<file path="src/rtl/tr_arbiter.sv">
// Round-robin arbiter for the five TR write-port requesters. It issues one-cycle grants
// and supports locked ownership, which is forcibly released after MAX_LOCK cycles.
module tr_arbiter #(
  parameter int MAX_LOCK = 16
) (
  input  logic       CLK,
  input  logic       reset,
  input  logic [4:0] req,
  input  logic [4:0] lock,
  input  logic       err_clr,
  output logic [4:0] gnt,
  output logic       tr_write,
  output logic [2:0] tr_src,
  output logic       busy,
  output logic       lock_err
);

  typedef enum logic [1:0] {IDLE, GRANT, LOCKED} state_t;

  state_t     state_reg, state_next;
  logic [4:0] gnt_reg, gnt_next;
  logic       tr_write_reg, tr_write_next;
  logic [2:0] tr_src_reg, tr_src_next;
  logic [2:0] ptr_reg, ptr_next;
  logic [7:0] cnt_reg, cnt_next;
  logic       lock_err_reg, lock_err_next;

  logic [4:0] eligible;
  logic       found;
  logic [2:0] win;
  logic [3:0] sum;
  logic       do_arb;
  logic       err_set;

  // The current holder's bit is masked so that one requester cannot take two grants back to back.
  assign eligible = req & ~gnt_reg;

  always_comb begin
    found = 1'b0;
    win   = 3'd0;
    sum   = 4'd0;
    for (int k = 0; k < 5; k++) begin
      sum = {1'b0, ptr_reg} + 4'(k);
      if (sum >= 4'd5) sum = sum - 4'd5;
      if (!found && eligible[sum[2:0]]) begin
        found = 1'b1;
        win   = sum[2:0];
      end
    end
  end

  always_ff @(posedge CLK) begin
    if (!reset) begin
      state_reg    <= IDLE;
      gnt_reg      <= 5'd0;
      tr_write_reg <= 1'b0;
      tr_src_reg   <= 3'd0;
      ptr_reg      <= 3'd0;
      cnt_reg      <= 8'd0;
      lock_err_reg <= 1'b0;
    end else begin
      state_reg    <= state_next;
      gnt_reg      <= gnt_next;
      tr_write_reg <= tr_write_next;
      tr_src_reg   <= tr_src_next;
      ptr_reg      <= ptr_next;
      cnt_reg      <= cnt_next;
      lock_err_reg <= lock_err_next;
    end
  end

  always_comb begin
    state_next    = state_reg;
    gnt_next      = gnt_reg;
    tr_write_next = 1'b0;
    tr_src_next   = tr_src_reg;
    ptr_next      = ptr_reg;
    cnt_next      = cnt_reg;
    do_arb        = 1'b0;
    err_set       = 1'b0;
    case (state_reg)
      IDLE: do_arb = 1'b1;
      GRANT: begin
        if (lock[tr_src_reg]) begin
          state_next    = LOCKED;
          tr_write_next = req[tr_src_reg];
          cnt_next      = 8'd1;
        end else begin
          do_arb = 1'b1;
        end
      end
      LOCKED: begin
        // A lock drop takes priority over the timeout, so a coincident drop never flags an error.
        if (!lock[tr_src_reg]) begin
          do_arb = 1'b1;
        end else if (cnt_reg == 8'(MAX_LOCK)) begin
          do_arb  = 1'b1;
          err_set = 1'b1;
        end else begin
          cnt_next      = cnt_reg + 8'd1;
          tr_write_next = req[tr_src_reg];
        end
      end
      default: do_arb = 1'b1;
    endcase
    if (do_arb) begin
      cnt_next = 8'd0;
      if (found) begin
        state_next    = GRANT;
        gnt_next      = 5'(5'b00001 << win);
        tr_write_next = 1'b1;
        tr_src_next   = win;
        ptr_next      = (win == 3'd4) ? 3'd0 : win + 3'd1;
      end else begin
        state_next = IDLE;
        gnt_next   = 5'd0;
      end
    end
    lock_err_next = err_clr ? 1'b0 : (lock_err_reg | err_set);
  end

  always_comb begin
    gnt      = gnt_reg;
    tr_write = tr_write_reg;
    tr_src   = tr_src_reg;
    busy     = (state_reg != IDLE);
    lock_err = lock_err_reg;
  end

endmodule

</file>
<file path="config.mk">
export PLATFORM = asap7
export DESIGN_NAME = tr_arbiter
export DESIGN_NICKNAME = d
export VERILOG_FILES = /design/src/rtl/tr_arbiter.sv
export SDC_FILE = /design/constraint.sdc
export NUM_CORES = 1
export LEC_CHECK = 0
export BUFFER_PORTS_ARGS = -buffer_cell BUFx2_ASAP7_75t_R
export CORE_MARGIN = 2.5
export CORE_UTILIZATION = 50
export CORNER = BC
export CTS_BUF_LIST = BUFx8_ASAP7_75t_R
export CTS_CLUSTER_DIAMETER = 25
export DETAILED_ROUTE_END_ITERATION = 6
export PLACE_DENSITY_LB_ADDON = 0.12
export RECOVER_POWER = 100
export SKIP_CTS_REPAIR_TIMING = 1
export SYNTH_ARGS = -nofsm -noshare
export SYNTH_HDL_FRONTEND = slang
export SYNTH_SLANG_ARGS = --single-unit
</file>
<file path="constraint.sdc">
# times in ps, capacitances in fF
create_clock -name CLK -period 280 [get_ports CLK]
set_input_delay 42 -clock CLK [delete_from_list [all_inputs] [get_ports CLK]]
set_output_delay 42 -clock CLK [all_outputs]
set_load 5 [all_outputs]
</file>
# --- Word level (Yosys, flattened, before mapping) ---
# Cells that the tools add are included.
# W data, S select, Z words.
op_classes:
  n_addsub: 11
  magnitude_cmp: 11
  n_eq_ne: 7
  shift: 1
  n_mux: 51
  n_bitwise: 4
  reduce_logical: 17
ops:
  columns: ["cell", "count"]
  rows:
  - ["$mux W3", 11]
  - ["$lt A3 B4 Y1 const B", 6]
  - ["$mux W8", 3]
  - ["$mux W1", 23]
  - ["$bmux W1 S3", 7]
  - ["$ge A4 B3 Y1 const B", 4]
  - ["$pmux W8 S2", 1]
  - ["$sub A3 B3 Y3 const B", 5]
  - ["$add A3 B2 Y4 const B", 2]
  - ["$add A8 B1 Y8 const B", 1]
  - ["$eq A8 B5 Y1 const B", 1]
  - ["$reduce_bool A2 Y1", 4]
  - ["$mux W2", 3]
  - ["$ne A2 B2 Y1 const B", 3]
  - ["$and A5 B5 Y5", 1]
  - ["$mux W5", 1]
  - ["$not A5 Y5", 1]
  - ["$shl A1 B3 Y5 const A", 1]
  - ["$add A3 B1 Y4 const B", 1]
  - ["$add A3 B3 Y4 const B", 1]
  - ["$logic_and A1 B1 Y1", 4]
  - ["$logic_not A1 Y1", 4]
  - ["$pmux W1 S2", 2]
  - ["$reduce_and A2 Y1", 2]
  - ["other kinds (9)", 10]
totals:
  register_bits: 23
  input_bits: 13

# --- Depth between registers and ports, before layout ---
# Gate-level depths: netlist (run 1).
depth:
  depth_word: 19
  mapped_depth: 12

# --- Worst setup path after synthesis (run 1) ---
# OpenSTA, ideal clock, no wires.
synth_timing:
  path_type: "reg2reg"
  from: "reg ptr_reg[2]"
  to: "reg gnt_reg[0], in the netlist gnt[0]"
  setup_ps: 14.7
  arrival_time_ps: 270.0
  required_time_ps: 265.3
  path_slack_ps: -4.7
  path_stages_with_launch: 12
  path_buffers: 2
  period_less_slack_ps: 284.7
  cell_sequence: "DFFHQNx1 > BUFx6f > NAND2x2 > XNOR2x2 > AOI22x1 > AO221x1 > NOR2x1 > AO32x1 > BUFx3 > OR4x1 > OR3x1 > AOI21x1"
synth_via:
  elab_chain_len: 19
  word_cells_on_any_way: 49
  classes_between: "add/sub: 9; order compare: 5; shift: 1; mux: 26; reduce/logical: 8"
synth_rtl:
  columns: ["item", "line_no", "text"]
  rows:
  - ["from (decl)", "24", "logic [2:0] ptr_reg, ptr_next;"]
  - ["from (signal assigned)", "66", "ptr_reg <= ptr_next;"]
  - ["branches (longest 18 deep; another with $add A3 B1 Y4)", null, null]
  - ["$mux W5 (*)", "108", "if (found) begin"]
  - ["to (signal assigned)", "63", "gnt_reg <= gnt_next;"]
  - ["to (decl)", "21", "logic [4:0] gnt_reg, gnt_next;"]
# Mark *: on every way between the ends. The select of a mux whose other input is x is not followed.
# A chain may end at the register's enable or synchronous reset.

# --- Worst setup path after layout (run 1) ---
# Same ends and word-level chain as after synthesis.

==> results.json, run 1 <==
{
  "pwr_density_cell_mw_per_mm2": 40200,
  "hold_viol": 0,
  "end_kind": "flip-flop",
  "die_h_um": 12.3,
  "finalSetupViolCount": 1,
  "worst_pin_slew_ps": 50.6,
  "hold_class": "in -> reg",
  "grt_use_m2_pct": 10.2,
  "wirelength_um": 596,
  "ant_nets": 0,
  "fin_crit_ps": 283,
  "drv_cap": 0,
  "layout_setup_ws_ps": -3.06,
  "synth_area_sq_um": 26.6,
  "largest_register_ffs": 8,
  "cp.required_ps": 307,
  "ctsLongestPathBuffers": 2,
  "clockRootBuffer": "BUFx8",
  "synth_ff_type": "DFFHQNx1",
  "p_leak_nw": 24.0,
  "diodes": 0,
  "worst-r2r-setup-slack_ps": -3,
  "synth.net_count": 242,
  "first_pass_iters": 4,
  "avgViaCountPerCell": 6.67,
  "via_count": 2288,
  "wire_per_inst_um": 1.74,
  "synth_seq_cells": 23,
  "grt_overflow": 0,
  "peakVddDrop_mv": 8.12,
  "yosysWarnings": 1,
  "drtIter0Drc": 64,
  "die_w_um": 12.3,
  "portBuffers": 23,
  "finClkSkew_ps": 2.10,
  "grt_max_degree": 13,
  "async_flop_share_pct": 0,
  "layout-drive-gt1-share_pct": 47.4,
  "num-nets-final": 305,
  "dieArea_sq_um": 151,
  "ctsHtreeMaxLevel": 1,
  "place_ws_ps": -8.94,
  "ioPinCount": 24,
  "clk_latency_ps": 35,
  "setup_tns_ps": -3.06,
  "arrival_ps": 310,
  "crit_path_start_kind": "flip-flop",
  "grt_pass1_wl_um": 943,
  "clkTransAtPathRegs_ps": 14,
  "violations": "setup timing",
  "area_growth_pct": 26.8,
  "post-route-period-util_pct": 101,
  "final_common_cell": "BUFx3",
  "fp-row-count": 26,
  "grt_util_m4_pct": 2.25,
  "grt_busiest_layer": "M2",
  "path_class": "reg -> reg",
  "dpl.hpwl_um": 507,
  "routabilityCongestion": 0.529,
  "status": "finished with violations",
  "critPathMaxFanout": 8,
  "coreArea_sq_um": 50.8,
  "grt_setup_unrepaired": "yes",
  "numCtsBuffers": 3,
  "final_cell_mix": "BUFx3 (35), AND2x2 (26), BUFx2 (25), INVx1 (24), NAND2x1 (23)",
  "syn_area_per_cell_sq_um": 0.116,
  "fin_hold_ws_ps": 20.5,
  "start_util_pct": 52.3,
  "max_freq_ghz": 3.53,
  "gr-usage-m3_pct": 9.48,
  "cts_tree": "done",
  "drv_slew": 0,
  "grt_pass1_vias": 2065,
  "cts_num_sinks": 23,
  "syn_inst": 229,
  "slew_headroom_pct": 84.2,
  "ys_seq_area_share_pct": 25.3,
  "synth_cell_types": 39,
  "drc": 0,
  "grt_use_total_pct": 4.77
}
-- worst max-delay path, cell delays in order (launching register included) --
cell and delay (ps):
DFFHQNx2 56, BUFx6f 20, AO21x1 17, OA211x2 29
OR3x2 26, OA211x2 27, OA22x2 19, OR4x2 43
OR3x1 26, AOI21x1 9
-- path summary, 6_finish.rpt --
path / to / depth (start not counted) / from
setup / recovery: gnt[0] / 9 / ptr_reg[2]
setup reg to reg: gnt[0] / 9 / ptr_reg[2]
hold reg to reg: lock_err / 2 / lock_err
hold / removal: lock_err / 3 / err_clr
-- per-stage QoR --
stage | instance area, sq um | utilization [%] | power, mW | std cells
2_1_floorplan | 26.6 | - | 1.02 | 229
3_3_place_gp | 32.7 | 64.3 | 1.22 | 336
4_1_cts | 33.2 | 65.4 | 1.30 | 340
5_1_grt | 33.7 | 66.3 | 1.40 | 343
6_report | 33.7 | 66.3 | 1.35 | 343
3_5_place_dp | 32.7 | 64.3 | 1.22 | 336
-- report_power, final --
| part | internal, mW | switching (mW) |
|---|---|---|
| registers | 0.189 | 0.0353 |
| logic | 0.546 | 0.495 |
| clock network | 0.0496 | 0.0393 |
| total | 0.785 | 0.569 |
-- cell type report --
class | count | area (sq um)
Inverter | 26 | 1.24
Clock buffer | 3 | 0.525
Tap cell | 52 | 1.52
Timing Repair Buffer | 68 | 6.05
Multi-Input combinational cell | 170 | 17.6
Sequential cell | 23 | 6.72
Fill cell | 286 | 17.1
Clock inverter | 1 | 0.0437
-- synth_stat cells, types with 2 or more instances --
| master | n | area (sq um) |
|---|---|---|
| AOI211x1 | 2 | 0.350 |
| OR4x1 | 2 | 0.204 |
| OAI22x1 | 2 | 0.292 |
| AOI21x1 | 6 | 0.700 |
| OR2x2 | 3 | 0.262 |
| OA211x2 | 13 | 1.52 |
| OA21x2 | 5 | 0.510 |
| DFFHQNx1 | 23 | 6.71 |
| AND3x1 | 20 | 1.75 |
| NOR2x1 | 5 | 0.437 |
| INVx1 | 24 | 1.05 |
| BUFx6f | 4 | 0.583 |
| MAJx2 | 2 | 0.262 |
| AND4x1 | 6 | 0.612 |
| NAND2x1 | 23 | 2.01 |
| AO21x1 | 17 | 1.49 |
| AO32x1 | 4 | 0.467 |
| BUFx3 | 3 | 0.262 |
| BUFx2 | 3 | 0.219 |
| XOR2x2 | 4 | 0.642 |
| OAI21x1 | 4 | 0.467 |
| XNOR2x1 | 2 | 0.350 |
| AND2x2 | 26 | 2.27 |
| OR3x1 | 11 | 0.962 |
-- kinds of logic (layout without fill, tap and decap cells) --
logic type | Yosys count | count (layout) | synth area share [%]
simple gates | 101 | 101 | 35.1
fa+ha+maj | 2 | 2 | 0.988
flops | 23 | 23 | 25.3
buf+inv | 36 | 98 | 8.62
compound gates | 60 | 60 | 25.6
xor+xnor | 7 | 7 | 4.34
-- metal layers --
layer  up-vias  wire [um]
M7           -          0
M4          17         74
M5           0         18
M6           0          0
M1         925          -
M3         145        284
M2        1201        219
(Power assumes the default switching activity.)
==> run 2, diff against run 1 <==
- CELL_PAD_IN_SITES_DETAIL_PLACEMENT: unset -> 1
- CELL_PAD_IN_SITES_GLOBAL_PLACEMENT: unset -> 1
- CORE_UTILIZATION: 50 -> 42
==> run 2 against run 1 <==
Compared with the run above: wire length increased by 14%; core utilization fell by 8.6 points; cell count up 2.6%; the run now ends clean; largest cell class unchanged.
==> results.json, run 2 (synthesis gave the netlist of run 1 again) <==
{
  "drtIter0Drc": 53,
  "end_kind": "flip-flop",
  "numCtsBuffers": 3,
  "start_util_pct": 44.5,
  "grt_max_degree": 15,
  "clkTransAtPathRegs_ps": 14,
  "ant_nets": 0,
  "avgViaCountPerCell": 6.59,
  "crit_slowest_cell": "DFFHQNx2",
  "place_ws_ps": -2.56,
  "p_leak_nw": 24.6,
  "cts_tree": "done",
  "clockRootBuffer": "BUFx8",
  "final_common_cell": "BUFx3",
  "crit_top_cell": "BUFx6f",
  "final_util_pct": 57.6,
  "via_count": 2319,
  "critPathMaxFanout": 8,
  "cts_num_sinks": 23,
  "dieArea_sq_um": 168,
  "first_pass_iters": 4,
  "finClkSkew_ps": 2.40,
  "fp-row-count": 28,
  "grt_overflow": 0,
  "drc": 0,
  "area_growth_pct": 29.4,
  "drv_cap": 0,
  "path_class": "reg -> reg",
  "final_cell_mix": "BUFx3 (37), BUFx2 (27), AND2x2 (26), INVx1 (24), NAND2x1 (23)",
  "path_cells": "BUFx6f -> NAND2x2 -> XNOR2x2 -> AOI22x1 -> AO221x1 -> NOR2x2 -> AND5x2 -> OR4x1 -> BUFx6f -> OR3x1 -> AOI21x1",
  "drv_slew": 0,
  "dpl.hpwl_um": 570,
  "cp.required_ps": 307,
  "pwr_density_cell_mw_per_mm2": 41100,
  "grt_pass1_vias": 2139,
  "arrival_ps": 303,
  "post-route-period-util_pct": 98.9,
  "ctsLongestPathBuffers": 2,
  "wire_per_inst_um": 1.92,
  "setup_tns_ps": 0,
  "layout-drive-gt1-share_pct": 49.0,
  "layout_setup_ws_ps": 3.19,
  "finalSetupViolCount": 0,
  "coreArea_sq_um": 59.6,
  "routabilityCongestion": 0.607,
  "final_area_sq_um": 34.4,
  "hold_class": "in -> reg",
  "die_w_um": 13.0,
  "placed_area_sq_um": 33.0,
  "num-nets-final": 310,
  "largest_register_ffs": 8,
  "crit_path_start_kind": "flip-flop",
  "slew_headroom_pct": 83.6,
  "slowest_delay_ps": 48,
  "ioPinCount": 24,
  "grt_pass1_wl_um": 1070,
  "max_freq_ghz": 3.61,
  "status": "finished, final reports clean",
  "grt_use_total_pct": 4.86,
  "diodes": 0,
  "clk_latency_ps": 36,
  "grt_setup_unrepaired": "yes",
  "portBuffers": 23,
  "fin_crit_ps": 277,
  "peakVddDrop_mv": 8.48,
  "ctsHtreeMaxLevel": 1,
  "die_h_um": 13.0,
  "worst_pin_slew_ps": 52.4,
  "hold_viol": 0,
  "wirelength_um": 677
}
## run 2: changes by cell type in the layout (fill, tap and decap cells not counted), moves of 2 or more
cell    change
BUFx2       +2
BUFx3       +2
BUFx4f      +2
NOR2x1      -2
NOR2x2      +2
## run 2: final timing paths
path	slack, ps	from	endpoint	cells after the start
min reg2reg	47	lock_err	lock_err	2
max	3	ptr_reg[2]	gnt[0]	11
max reg2reg	3	ptr_reg[2]	gnt[0]	11
min	21	err_clr	lock_err	3
## run 2: stage by stage
step                hold slack [ps]  total power, mW  cells
detailed placement             46.9             1.26    343
global placement               45.5             1.25    343
CTS                            21.4             1.35    347
finish                         21.2             1.41    352
global route                   20.9             1.46    352
floorplan                      40.8             1.02    229
## run 2: power by group
group          leakage [nW]  switching [mW]  internal, mW
combinational          20.3           0.527         0.575
clock                 0.522          0.0445        0.0510
sequential             3.79          0.0267         0.189
total                  24.6           0.598         0.814
## run 2: cell type report
| class | instances | area [sq um] |
|---|---|---|
| multi-input cells | 170 | 17.7 |
| inverters | 26 | 1.24 |
| fillers | 510 | 25.3 |
| repair buffers | 73 | 6.46 |
| well taps | 56 | 1.63 |
| clock inverters | 1 | 0.0875 |
| flip-flops and latches | 23 | 6.72 |
| clock buffers | 3 | 0.525 |
## run 2: critical path, delay by kind of cell, from the launching register on
family | cells | cell delay (ps)
flip-flops | 1 | 48
AO/OA/AOI/OAI | 3 | 52
AND/OR/NAND/NOR | 5 | 98
buffers and inverters | 2 | 36
XOR/XNOR | 1 | 31
## run 2: per-layer routing
| metal | routed length [um] | track usage [%] | up-vias | share of wire (%) |
|---|---|---|---|---|
| M1 | - | - | 934 | - |
| M3 | 307 | 9.39 | 119 | 45 |
| M4 | 59 | 1.26 | 18 | 8.7 |
| M5 | 14 | 0.777 | 0 | 2.1 |
| M2 | 295 | 12.0 | 1248 | 44 |
| M6 | 0 | 0 | 0 | 0 |
| M7 | 0 | 0 | - | 0 |
==> run 3, diff against run 2 <==
- PLACE_DENSITY_LB_ADDON: 0.12 -> 0.1
==> run 3 against run 2 <==
Compared with the run above: fmax is 2.5% lower; non-clock buffer count is 8 lower; sequential power is 4% higher; the run now ends with setup timing unresolved; setup slack worse by 7.1 ps; largest cell class unchanged; clock-buffer cell count stayed put; clock power is 6.2% lower; wire length is 0.74% lower; hold slack worse by 0.13 ps; clock skew is 0.55 ps lower; core utilization is 1.6 points lower; combinational power is 6% lower.
==> results.json, run 3 (synthesis gave the netlist of run 1 again) <==
{
  "grt_use_total_pct": 4.90,
  "area_growth_pct": 25.8,
  "drv_cap": 0,
  "numCtsBuffers": 3,
  "num-nets-final": 302,
  "crit_slowest_cell": "DFFHQNx2",
  "cts_num_sinks": 23,
  "coreArea_sq_um": 59.6,
  "timing.rr.end": "gnt[0]",
  "finClkSkew_ps": 1.85,
  "ioPinCount": 24,
  "crit_path_start_kind": "flip-flop",
  "p_leak_nw": 23.5,
  "portBuffers": 23,
  "final_common_cell": "BUFx3",
  "ctsLongestPathBuffers": 2,
  "cts_tree": "done",
  "clk_latency_ps": 35,
  "largest_register_ffs": 8,
  "dieArea_sq_um": 168,
  "critPathMaxFanout": 8,
  "slew_headroom_pct": 84.1,
  "reg2reg_depth": 10,
  "status": "finished with violations",
  "cp.required_ps": 307,
  "layout_setup_ws_ps": -3.95,
  "wirelength_um": 672,
  "peakVddDrop_mv": 6.91,
  "start_util_pct": 44.5,
  "post-route-period-util_pct": 101,
  "violations": "setup timing",
  "worst_pin_slew_ps": 50.8,
  "grt_pass1_vias": 2155,
  "first_pass_iters": 4,
  "hp-start": "err_clr",
  "grt_max_degree": 13,
  "final_cell_mix": "BUFx3 (34), AND2x2 (26), BUFx2 (26), INVx1 (24), NAND2x1 (23)",
  "finalSetupViolCount": 2,
  "drc": 0,
  "end_kind": "flip-flop",
  "arrival_ps": 311,
  "grt_overflow": 0,
  "clockRootBuffer": "BUFx8",
  "drv_slew": 0,
  "whs_endpoint": "lock_err",
  "grt_pass1_wl_um": 1070,
  "fp-row-count": 28,
  "place_ws_ps": -13.2,
  "routabilityCongestion": 0.562,
  "hold_viol": 0,
  "drtIter0Drc": 60,
  "max_freq_ghz": 3.52,
  "final_area_sq_um": 33.4,
  "worst-r2r-setup-slack_ps": -4,
  "via_count": 2225,
  "hold_class": "in -> reg",
  "path_class": "reg -> reg",
  "grt_setup_unrepaired": "yes",
  "layout-drive-gt1-share_pct": 47.2,
  "die_h_um": 13.0,
  "fin_crit_ps": 284,
  "die_w_um": 13.0,
  "rr_startpoint": "ptr_reg[2]",
  "placed_area_sq_um": 32.5,
  "avgViaCountPerCell": 6.47,
  "clkTransAtPathRegs_ps": 14,
  "ant_nets": 0,
  "wire_per_inst_um": 1.95,
  "ctsHtreeMaxLevel": 1,
  "slowest_delay_ps": 54,
  "diodes": 0,
  "pwr_density_cell_mw_per_mm2": 40100,
  "dpl.hpwl_um": 573,
  "fillers": 485,
  "path_cells": "BUFx6f -> NAND2x2 -> XNOR2x2 -> AOI22x1 -> AO221x1 -> NOR2x1 -> AND5x2 -> OR4x2 -> OR3x1 -> AOI21x1",
  "holdPathStages": 3
}
## run 3: cell count changes in the layout (fill, tap and decap cells not counted), sizes merged
cell	change
BUF	-8
## run 3: critical path, delay by kind of cell, from the launching register on
kind	cells	cell delay, ps
xor+xnor	1	32
compound gates	3	45
buf+inv	1	20
simple gates	5	121
flops	1	54
## run 3: where the power goes
part	switching [mW]	leakage [nW]	total (mW)	internal, mW
clock	0.0400	0.473	0.0896	0.0496
sequential	0.0340	3.79	0.223	0.189
combinational	0.503	19.2	1.03	0.523
total	0.577	23.5	1.34	0.762
## run 3: per-layer routing
metal  global-route usage, %  wire [um]
M2                      10.9        258
M3                      10.0        330
M4                      1.81         69
M5                     0.825         14
M6                         0          0
M7                         0          0
## run 3: final cells by class
cell class	count	area (sq um)	area share [%]
flip-flops and latches	23	6.72	20.1
clock buffers	3	0.525	1.57
well taps	56	1.63	4.89
multi-input cells	170	17.6	52.8
inverters	26	1.24	3.71
clock inverters	1	0.0437	0.131
repair buffers	65	5.60	16.8
## run 3: worst max path at each step
stage | cells after the start | endpoint | start | slack [ps]
after detailed placement | 9 | gnt[0] | ptr_reg[2] | -13
final | 10 | gnt[0] | ptr_reg[2] | -4
after floorplan | 11 | gnt[0] | ptr_reg[2] | -3
after CTS | 9 | gnt[0] | ptr_reg[2] | -11
after global placement | 9 | gnt[0] | ptr_reg[2] | -10
after global routing | 10 | gnt[0] | ptr_reg[2] | -9
## run 3: stage by stage
stage	TNS, ps	power [mW]	cells	hold WS (ps)	utilization [%]
floorplan	-3.04	1.02	229	40.8	-
global placement	-36.9	1.23	338	45.2	54.6
detailed placement	-53.9	1.23	338	45.5	54.6
CTS	-34.3	1.32	342	20.6	55.6
global route	-31.4	1.39	344	21.8	56.0
finish	-7.17	1.34	344	21.0	56.0
